==> config.mk <==
export PLATFORM = ihp-sg13g2
export DESIGN_NAME = tlc_vehicle_detect
export DESIGN_NICKNAME = d
export VERILOG_FILES = /design/src/rtl/tlc_pkg.sv /design/src/rtl/tlc_sync.sv /design/src/rtl/tlc_vehicle_detect.sv
export SDC_FILE = /design/constraint.sdc
export NUM_CORES = 1
export LEC_CHECK = 0
export BUFFER_PORTS_ARGS = -buffer_cell sg13g2_buf_2
export CORE_MARGIN = 25
export CORE_UTILIZATION = 63
export CTS_BUF_LIST = sg13g2_buf_8
export DETAILED_ROUTE_END_ITERATION = 8
export PLACE_DENSITY = 0.83
export SLEW_MARGIN = 5
export SYNTH_ARGS = -nofsm -noshare
export SYNTH_HDL_FRONTEND = slang
export SYNTH_SLANG_ARGS = --single-unit
==> constraint.sdc <==
create_clock -name i_clk -period 1.6 [get_ports i_clk]
set_input_delay 0.32 -clock i_clk [delete_from_list [all_inputs] [get_ports i_clk]]
set_output_delay 0.32 -clock i_clk [all_outputs]
set_load 0.05 [all_outputs]
==> src/rtl/tlc_pkg.sv <==
// Shared definitions for the traffic-light vehicle-detect conditioner.
// Latency: n/a (types and constants only).
// Backpressure: n/a.
package tlc_pkg;

   // Conditioner states; 3-bit encoding leaves two codes unused, which the
   // FSM treats as illegal and recovers from by returning to ST_IDLE.
   typedef enum logic [2:0] {
      ST_IDLE     = 3'd0,
      ST_QUAL_ON  = 3'd1,
      ST_PRESENT  = 3'd2,
      ST_QUAL_OFF = 3'd3,
      ST_HOLD     = 3'd4,
      ST_FAULT    = 3'd5
   } vd_state_t;

   // Width of the saturating vehicle-arrival counter.
   localparam int TLC_VD_CNT_W = 16;

endpackage

==> src/rtl/tlc_sync.sv <==
// Multi-flop synchroniser for a single asynchronous level into i_clk.
// Latency: STAGES edges from input change to sync_out change.
// Backpressure: none, free-running.
//
// Ports: i_clk, i_rst (sync, active-high, clears chain to 0),
//        async_in (asynchronous level), sync_out (synchronised level).
module tlc_sync #(
   parameter int STAGES = 2
) (
   input  logic i_clk,
   input  logic i_rst,
   input  logic async_in,
   output logic sync_out
);

   logic [STAGES-1:0] chain;

   always_ff @(posedge i_clk) begin
      if (i_rst) begin
         chain <= '0;
      end else begin
         chain <= {chain[STAGES-2:0], async_in};
      end
   end

   assign sync_out = chain[STAGES-1];

endmodule

==> src/rtl/tlc_vehicle_detect.sv <==
// Conditions the raw East-West loop sensor into a glitch-free detect level.
// Latency: rise SYNC_STAGES+DEBOUNCE_CYC+1 edges; fall adds HOLD_CYC more.
// Backpressure: none; sensor sampled every cycle, outputs are levels/strobes.
//
// Ports: i_clk, i_rst (sync, active-high), i_loop_raw (async loop sensor),
//        o_ew_vd (conditioned detect), o_vd_pulse (one-cycle arrival strobe),
//        o_fault (loop stuck-on), and with TLC_VD_COUNT_EN defined:
//        i_cnt_clr (clear counter), o_veh_count (saturating arrival count).
module tlc_vehicle_detect
   import tlc_pkg::*;
#(
   parameter int SYNC_STAGES  = 2,
   parameter int DEBOUNCE_CYC = 8,
   parameter int HOLD_CYC     = 16,
   parameter int STUCK_CYC    = 1000,
   parameter int CNT_W        = 10
) (
   input  logic                    i_clk,
   input  logic                    i_rst,
   input  logic                    i_loop_raw,
   output logic                    o_ew_vd,
   output logic                    o_vd_pulse,
   output logic                    o_fault
`ifdef TLC_VD_COUNT_EN
   ,
   input  logic                    i_cnt_clr,
   output logic [TLC_VD_CNT_W-1:0] o_veh_count
`endif
);

   localparam logic [CNT_W-1:0] DEB_LAST   = CNT_W'(DEBOUNCE_CYC - 1);
   localparam logic [CNT_W-1:0] HOLD_LAST  = CNT_W'(HOLD_CYC - 1);
   localparam logic [CNT_W-1:0] STUCK_LAST = CNT_W'(STUCK_CYC - 1);
   localparam logic [CNT_W-1:0] ONE        = CNT_W'(1);

   logic             loop_s;
   vd_state_t        state;
   logic [CNT_W-1:0] tmr;
   logic [CNT_W-1:0] stuck;

   tlc_sync #(
      .STAGES (SYNC_STAGES)
   ) u_sync (
      .i_clk    (i_clk),
      .i_rst    (i_rst),
      .async_in (i_loop_raw),
      .sync_out (loop_s)
   );

   // Outputs are updated alongside the state so they always describe the
   // state being entered on this edge.
   always_ff @(posedge i_clk) begin
      if (i_rst) begin
         state      <= ST_IDLE;
         tmr        <= '0;
         stuck      <= '0;
         o_ew_vd    <= 1'b0;
         o_vd_pulse <= 1'b0;
         o_fault    <= 1'b0;
      end else begin
         o_vd_pulse <= 1'b0;
         case (state)
            ST_IDLE: begin
               if (loop_s) begin
                  state <= ST_QUAL_ON;
                  tmr   <= '0;
               end
            end
            ST_QUAL_ON: begin
               if (!loop_s) begin
                  state <= ST_IDLE;
               end else if (tmr == DEB_LAST) begin
                  state      <= ST_PRESENT;
                  stuck      <= '0;
                  o_ew_vd    <= 1'b1;
                  o_vd_pulse <= 1'b1;
               end else begin
                  tmr <= tmr + ONE;
               end
            end
            ST_PRESENT: begin
               // Stuck-on detection takes priority over a release.
               if (stuck == STUCK_LAST) begin
                  state   <= ST_FAULT;
                  tmr     <= '0;
                  o_fault <= 1'b1;
               end else begin
                  stuck <= stuck + ONE;
                  if (!loop_s) begin
                     state <= ST_QUAL_OFF;
                     tmr   <= '0;
                  end
               end
            end
            ST_QUAL_OFF: begin
               // A bounce back to presence is the same vehicle: stuck
               // accumulation continues and no new arrival is strobed.
               if (loop_s) begin
                  state <= ST_PRESENT;
               end else if (tmr == DEB_LAST) begin
                  state <= ST_HOLD;
                  tmr   <= '0;
               end else begin
                  tmr <= tmr + ONE;
               end
            end
            ST_HOLD: begin
               if (loop_s) begin
                  state      <= ST_PRESENT;
                  stuck      <= '0;
                  o_vd_pulse <= 1'b1;
               end else if (tmr == HOLD_LAST) begin
                  state   <= ST_IDLE;
                  o_ew_vd <= 1'b0;
               end else begin
                  tmr <= tmr + ONE;
               end
            end
            ST_FAULT: begin
               // Detect stays asserted (fail safe) until a clean release;
               // the exit skips the hold stretch.
               if (loop_s) begin
                  tmr <= '0;
               end else if (tmr == DEB_LAST) begin
                  state   <= ST_IDLE;
                  o_ew_vd <= 1'b0;
                  o_fault <= 1'b0;
               end else begin
                  tmr <= tmr + ONE;
               end
            end
            default: begin
               state   <= ST_IDLE;
               tmr     <= '0;
               stuck   <= '0;
               o_ew_vd <= 1'b0;
               o_fault <= 1'b0;
            end
         endcase
      end
   end

`ifdef TLC_VD_COUNT_EN
   // Counts each arrival strobe; a clear coinciding with a strobe wins.
   always_ff @(posedge i_clk) begin
      if (i_rst || i_cnt_clr) begin
         o_veh_count <= '0;
      end else if (o_vd_pulse && (o_veh_count != {TLC_VD_CNT_W{1'b1}})) begin
         o_veh_count <= o_veh_count + TLC_VD_CNT_W'(1);
      end
   end
`endif

endmodule

==> qor.yml, run 1 <==
status: "finished, final reports clean"
synth_area_leader_cell: "dfrbpq_1"
gp_congestion: 0.485
first_pass_iters: 4
track_usage_pct: 5.16
tns_ns: 0
slew_headroom_pct: 88.0
routed_wl_mm: 4.84
arrival_ns: 1.47
ys_top_cells_by_area: "dfrbpq_1 44%, a21oi_1 7.6%, nor2_1 6.1%"
comb_power_share_pct: 6.5
synth_warnings: 1
antenna_found_initial: 0
endpoint_kind: "register"
p_seq_share_pct: 66.8
overflow: 0
die_w_um: 120
wl_metal4_um: 404
power_density_mw_per_mm2: 410
cts_made_buffers: 5
first_global_vias: 1546
drive_gt1_share_pct: 4.60
port_buffers: 5
critPathMaxFanout: 7
cts-root-buf: "buf_8"
synth_ff_type: "dfrbpq_1"
cp-start-kind: "register"
p_leak_nw: 92.6
fin_crit_sh_pct: 91.1
clk_pin_slew_ns: 0.03
drcViolationCount: 0
dp.cells: 254
insertion_delay_ns: 0.14
clkPwrFrac_pct: 26.7
die_y_um: 120
syn-cell-area_mm2: 0.00310
p_int_mw: 1.22
clock_skew_ns: 0.00145
clock_path_buffers: 2
cts_tree: "done"
fillers: 216
stdcell_count: 261
grt_max_degree: 9
dieArea_mm2: 0.0144
metal3_length_mm: 1.89
synth.avg_cell_area_um2: 14.3
crit_type: "reg2reg"
start_util_pct: 65.4
power.total_mw: 1.44
rsz0062_at_grt: "no"
final_antenna_net_count: 0
metal2_length_mm: 2.55
p_sw_share_pct: 15.3
cts_resized: 0
rows: 18
post-route-util_pct: 74.3
core_area_mm2: 0.00474
yosysSeqAreaShare_pct: 44.3
num-nets-final: 266
hpwl_mm: 3.89
synth_cells: 216
yosysUniqueCellTypes: 26
grt_pass1_wl_mm: 8.53
vias: 1627
hold_class: "reg2reg"
ys_ff_latch: 28
hold_viol: 0
drv_fanout: 0
postCtsSetupBuffers: 0
fin_crit_ns: 1.46
switchingPower_uw: 220
final-setup-viol-count: 0
synth_top_cell_area_share_pct: 44.3
wire_per_inst_um: 18.5
synthToLayoutAreaGrowth_pct: 13.5
final_max_slew_viol_count: 0
viasPerCell: 6.23
cts_hold_buf: 0
antenna_cells: 0
tightest_slew_ns: 0.301
pin_count: 6
ir_drop_uv: 4220
worstPathRequired_ns: 1.61
drt_iter0_drc: 153
numClockSinks: 28
maxCapViolCount: 0
cts_max_level: 2
fmax_mhz: 686
tap_cells: 0
-- worst paths after layout --
check | startpoint | endpoint | depth (start not counted) | slack, ns
worst min-delay path | u_sync.chain[0] | u_sync.chain[1] | 1 | 0.26
worst max-delay path | tmr[0] | state[2] | 6 | 0.14
worst min register to register | u_sync.chain[0] | u_sync.chain[1] | 1 | 0.26
worst max register to register | tmr[0] | state[2] | 6 | 0.14
-- stage by stage --
stage	hold slack [ns]	instance area (um2)	setup slack, ns
after floorplan	0.246	3290	0.258
after global placement	0.250	3380	0.226
after detailed placement	0.254	3380	0.152
after CTS	0.263	3500	0.146
after global routing	0.271	3520	0.0255
final	0.261	3520	0.142
-- registers in the layout, indices dropped and copies added (netlist names) --
| register | count |
|---|---|
| state | 3 |
| o_fault | 1 |
| stuck | 10 |
| tmr | 10 |
| u_sync.chain | 2 |
| o_ew_vd | 1 |
| o_vd_pulse | 1 |
-- cells in the final DEF (no fill, tap or decap), types with 2 or more instances in the layout --
cell type and instances:
a21o_1 3, a21oi_1 26, a221oi_1 3, a22oi_1 2, and2_1 5, and3_1 3
and4_1 3, buf_1 21, buf_2 5, buf_8 5, dfrbpq_1 28, inv_1 8
nand2_1 17, nand2b_1 7, nand3_1 17, nand4_1 7, nor2_1 26, nor2b_1 7
nor3_1 8, o21ai_1 16, tiehi 28, xnor2_1 10
-- Yosys cell counts (all sizes together), types with 5 or more instances --
library cell / instances
nor2b: 7
and2: 5
nor2: 26
nand4: 7
inv: 8
nor3: 8
nand2: 17
dfrbpq: 28
o21ai: 16
nand2b: 7
a21oi: 27
buf: 13
nand3: 17
xnor2: 10
-- per-layer routing --
metal   global-route usage, %  part of all wire [%]
Metal5                      0                     0
Metal2                   14.3                    53
Metal3                   7.14                    39
Metal4                 0.0660                   8.3
-- cells by family (layout without fill, tap and decap cells) --
| group | count (synthesis) | in the layout | synth area share [%] |
|---|---|---|---|
| AOI/OAI and AO/OA | 51 | 51 | 16.1 |
| xor gates and xnor gates | 10 | 10 | 4.68 |
| other | 1 | 28 | 0.234 |
| DFF | 28 | 28 | 44.3 |
| and+or+nand+nor | 105 | 105 | 30.3 |
| buffers and inverters | 21 | 39 | 4.45 |
-- power by group through the flow --
stage | clock network [mW] | registers (mW) | logic, mW
floorplan | 0 | 0.966 | 0.0763
global placement | 0 | 0.972 | 0.0883
detailed placement | 0 | 0.972 | 0.0917
CTS | 0.397 | 0.963 | 0.0919
global route | 0.427 | 0.964 | 0.107
finish | 0.384 | 0.964 | 0.0943
-- worst max-delay path, stage by stage, from the launching register on --
cell and delay [ns]:
dfrbpq_1 0.24, nand3_1 0.21, nor3_1 0.19, a22oi_1 0.12, a221oi_1 0.30, nand4_1 0.17, a21oi_1 0.10
-- area by class of cell --
type | count | area [um2] | area share, %
multi-input cells | 166 | 1580 | 45.0
tie cells | 28 | 203 | 5.78
clock buffers | 5 | 118 | 3.35
inverters | 8 | 43.5 | 1.24
repair buffers | 26 | 198 | 5.62
flip-flops and latches | 28 | 1370 | 39.0
(Power assumes the default switching activity.)
==> run 2: changes to the inputs <==
--- a/config.mk
+++ b/config.mk
@@ -10,6 +10,7 @@
 export CORE_UTILIZATION = 63
 export CTS_BUF_LIST = sg13g2_buf_8
 export DETAILED_ROUTE_END_ITERATION = 8
+export GPL_TIMING_DRIVEN = 0
 export PLACE_DENSITY = 0.83
 export SLEW_MARGIN = 5
 export SYNTH_ARGS = -nofsm -noshare
==> run 2 against run 1 <==
Final cell count grew 5.0%; global-route usage is 0.48 points higher; register-to-register slack worse by 0.07 ns; wire length increased by 17%.
==> qor.yml, run 2 (synthesized netlist as in run 1, its figures left out) <==
tap_cells: 0
maxCapViolCount: 0
cts_hold_buf: 0
clk_pin_slew_ns: 0.03
cp_slowest_cell: "dfrbpq_1"
final_antenna_net_count: 0
metal2_length_mm: 2.69
power.total_mw: 1.46
synthToLayoutAreaGrowth_pct: 17.6
critPathMaxFanout: 8
overflow: 0
top_regs: "stuck (10), tmr (10), state (3)"
placed_area_mm2: 0.00343
drive_gt1_share_pct: 8.76
ir_drop_uv: 6440
port_buffers: 5
start_util_pct: 65.4
cts_made_buffers: 5
arrival_ns: 1.53
p_leak_nw: 80.8
drv_fanout: 0
r2r-end: "stuck[8]"
viasPerCell: 6.30
drcViolationCount: 0
drt_iter0_drc: 142
path_buf_inv: 3
hpwl_mm: 4.11
grt_pass1_wl_mm: 9.30
core_area_mm2: 0.00474
clock_path_buffers: 2
r2r_start: "tmr[0]"
cts_max_level: 2
pin_count: 6
reg2reg_slack_ns: 0.08
layout_common_cells: "28 x tiehi, 27 x dfrbpq_1, 26 x nor2_1, 26 x a21oi_1, 24 x buf_1"
die_y_um: 120
antenna_found_initial: 0
insertion_delay_ns: 0.14
metal3_length_mm: 2.54
grt_max_degree: 9
holdPathStages: 1
numClockSinks: 28
vias: 1726
first_pass_iters: 6
cp_top_family: "simple AND/OR/NAND/NOR gates"
holdPathEnd: "u_sync.chain[1]"
worstRegToRegCells: 9
first_global_vias: 1644
tightest_slew_ns: 0.272
gp_congestion: 0.481
wl_metal4_um: 439
final_max_slew_viol_count: 0
routed_wl_mm: 5.67
worstPathRequired_ns: 1.61
power_density_mw_per_mm2: 401
final_common_cell: "tiehi"
num-nets-final: 279
fin_crit_sh_pct: 95.3
status: "finished, final reports clean"
track_usage_pct: 5.64
cts_tree: "done"
cp-start-kind: "register"
fin_area_mm2: 0.00364
hold_viol: 0
antenna_cells: 0
max_stage_delay_ns: 0.24
slew_headroom_pct: 89.2
fin_crit_ns: 1.52
min_from: "u_sync.chain[0]"
dieArea_mm2: 0.0144
fmax_mhz: 656
wire_per_inst_um: 20.7
crit_type: "reg2reg"
rows: 18
final-setup-viol-count: 0
clock_skew_ns: 0.00197
cts-root-buf: "buf_8"
hold_class: "reg2reg"
endpoint_kind: "register"
crit_chain: "nand3_1 > buf_4 > nor4_2 > nand4_1 > buf_1 > buf_2 > a21oi_1 > xnor2_1 > nor2_1"
die_w_um: 120
run 2: changes by cell type in the layout (fill, tap and decap cells not counted):
cell,before,now
buf_2,5,13
inv_2,0,1
inv_1,8,7
dfrbpq_1,28,27
dfrbpq_2,0,1
buf_4,0,2
buf_1,21,24
run 2: per-stage QoR:
| stage | setup WS [ns] | cells | utilization, % | TNS, ns | hold WS, ns |
|---|---|---|---|---|---|
| after floorplan | 0.258 | 243 | - | 0 | 0.246 |
| after global placement | 0.0332 | 248 | 70.5 | 0 | 0.249 |
| after detailed placement | -0.0569 | 260 | 72.4 | -0.471 | 0.249 |
| after CTS | 0.00992 | 268 | 75.6 | 0 | 0.255 |
| after global routing | -0.0313 | 274 | 76.9 | -0.0313 | 0.278 |
| final | 0.0759 | 274 | 76.9 | 0 | 0.254 |
run 2: timing repair:
action	in CTS	in global routing
setup buffers	3	7
pin swaps	2	5
gates resized for setup	3	6
endpoints found under the setup margin	18	18
run 2: power by group:
group / switching, mW / internal, mW
logic: 0.0674 / 0.0425
clock network: 0.158 / 0.231
registers: 0.00611 / 0.957
run 2: worst max-delay path by stage:
stage                   from  endpoint  slack, ns  cells past startpoint
finish                tmr[0]  stuck[8]       0.08                      9
detailed placement  stuck[5]    tmr[8]      -0.06                      8
global placement    stuck[5]  state[2]       0.03                      6
global route          tmr[0]  stuck[8]      -0.03                      9
floorplan           stuck[6]  state[2]       0.26                      6
CTS                   tmr[7]  stuck[8]       0.01                      8
run 2: worst reg2reg max path: cells and delay by family (launching register included):
family / cells / stage delay (ns)
flip-flops: 1 / 0.24
AND/OR/NAND/NOR: 4 / 0.58
buffers and inverters: 3 / 0.36
AO/OA/AOI/OAI: 1 / 0.10
XOR/XNOR: 1 / 0.10
run 2: layer usage:
layer	vias up	GRT usage (%)	share of wire [%]
Metal5	-	0	0.12
Metal4	2	0.726	7.7
Metal3	85	8.53	45
Metal2	773	14.0	47
Metal1	866	-	-
run 2: layout make-up:
cell class | count | area (um2)
Multi-Input combinational cell | 166 | 1580
Sequential cell | 28 | 1370
Fill cell | 232 | 1090
Timing Repair Buffer | 27 | 234
Tie cell | 28 | 203
Clock buffer | 5 | 118
Buffer | 12 | 87.1
Inverter | 8 | 45.4
==> run 3: changes to the inputs <==
--- a/config.mk
+++ b/config.mk
@@ -12,6 +12,7 @@
 export DETAILED_ROUTE_END_ITERATION = 8
 export GPL_TIMING_DRIVEN = 0
 export PLACE_DENSITY = 0.83
+export SETUP_SLACK_MARGIN = 0.4
 export SLEW_MARGIN = 5
 export SYNTH_ARGS = -nofsm -noshare
 export SYNTH_HDL_FRONTEND = slang
==> run 3 against run 2 <==
Clock power rose by 5%; critical path type unchanged; fmax decreased by 1.5%; sequential power about the same; first-iteration DRC count is 87% higher; largest power group unchanged; core utilization increased by 15 points; power is 5.9% higher; via count is 22% higher; clock skew rose by 0.00073 ns.
==> qor.yml, run 3 (synthesized netlist as in run 1, its figures left out) <==
synthToLayoutAreaGrowth_pct: 40.5
final-setup-viol-count: 0
antenna_cells: 0
port_buffers: 5
r2r_start: "state[2]"
status: "finished, final reports clean"
grt_pass1_wl_mm: 11.0
arrival_ns: 1.55
wire_per_inst_um: 26.7
track_usage_pct: 6.77
worstRegToRegCells: 10
first_global_vias: 1770
slew_headroom_pct: 88.5
drive_gt1_share_pct: 25.7
tap_cells: 0
rsz0062_at_grt: "yes"
viasPerCell: 6.78
ir_drop_uv: 2730
clock_path_buffers: 2
drt_iter0_drc: 266
final_antenna_net_count: 0
fmax_mhz: 646
hold_viol: 0
p_leak_nw: 65.1
top_regs: "stuck (10), tmr (10), state (3)"
cts_made_buffers: 5
metal4_usage_pct: 0.363
clk_pin_slew_ns: 0.03
die_y_um: 120
hpwl_mm: 4.06
clock_skew_ns: 0.00270
use_metal2_pct: 19.2
cts-root-buf: "buf_8"
start_util_pct: 65.4
holdPathEnd: "u_sync.chain[1]"
fin_crit_sh_pct: 96.7
cts_tree: "done"
final_common_cell: "buf_1"
layout_common_cells: "39 x buf_1, 28 x tiehi, 24 x nor2_1"
tightest_slew_ns: 0.288
pin_count: 6
min_from: "u_sync.chain[0]"
drcViolationCount: 0
drv_fanout: 0
metal2_length_mm: 3.93
busiest_layer: "Metal2"
holdPathStages: 1
vias: 2110
endpoint_kind: "register"
critPathMaxFanout: 8
core_area_mm2: 0.00474
cp-start-kind: "register"
r2r-end: "tmr[2]"
routed_wl_mm: 8.31
grt_max_degree: 9
num-nets-final: 313
post-route-util_pct: 91.9
gp_congestion: 0.457
die_w_um: 120
reg2reg_slack_ns: 0.05
hold_class: "reg2reg"
first_pass_iters: 4
numClockSinks: 28
dp.cells: 260
fin_crit_ns: 1.55
crit_type: "reg2reg"
wl_metal4_mm: 1.35
stdcell_count: 311
grt_util_metal3_pct: 8.81
power_density_mw_per_mm2: 355
overflow: 0
insertion_delay_ns: 0.15
maxCapViolCount: 0
cts_max_level: 2
metal3_length_mm: 2.97
antenna_found_initial: 0
final_max_slew_viol_count: 0
worstPathRequired_ns: 1.61
dieArea_mm2: 0.0144
rows: 18
run 3: routing by layer:
metal	vias to the layer above	share of wire [%]
Metal1	938	-
Metal2	960	47
Metal3	205	36
Metal4	7	16
Metal5	-	0.75
run 3: per-stage QoR:
step	hold WS, ns	setup WS, ns	TNS (ns)	total power, mW	instance area [um2]
finish	0.268	0.0522	0	1.55	4350
global route	0.282	-0.0426	-0.0636	1.59	4350
CTS	0.268	0.159	0	1.51	4080
detailed placement	0.258	-0.173	-1.52	1.07	3490
global placement	0.254	0.105	0	1.06	3410
floorplan	0.246	0.292	0	1.04	3360
run 3: final cells by class:
cell class | instances | area (um2)
buffer | 13 | 174
multi-input combinational | 166 | 1710
sequential | 28 | 1400
tie | 28 | 203
fill | 121 | 383
inverter | 8 | 49.0
timing repair buffer | 60 | 684
clock inverter | 3 | 16.3
clock buffer | 5 | 118
run 3: critical path, cell delays in order, from the launching register on:
cell      delay [ns]
dfrbpq_1        0.19
buf_8           0.08
buf_8           0.08
nor2_1          0.09
a221oi_1        0.24
nand3_1         0.24
buf_1           0.12
buf_1           0.07
buf_1           0.09
a21o_1          0.11
a21oi_1         0.09
run 3: how the worst max path moves through the flow:
stage	startpoint	end	slack, ns
final	state[2]	tmr[2]	0.05
after global routing	state[2]	tmr[2]	-0.04
after CTS	tmr[7]	stuck[1]	0.16
after detailed placement	tmr[0]	stuck[0]	-0.17
after global placement	stuck[6]	state[2]	0.11
after floorplan	stuck[5]	state[2]	0.29
run 3: repair_timing:
| action | in CTS | in global routing |
|---|---|---|
| pin swaps | 18 | 24 |
| setup endpoints to repair | 25 | 25 |
| gates resized for setup | 48 | 29 |
| hold buffers | 0 | 0 |
| setup buffers | 28 | 15 |
run 3: where the power goes:
part           switching, mW  internal, mW  total (mW)
combinational         0.0985        0.0820       0.181
sequential           0.00280         0.958       0.961
clock                  0.169         0.237       0.406
total                  0.271          1.28        1.55
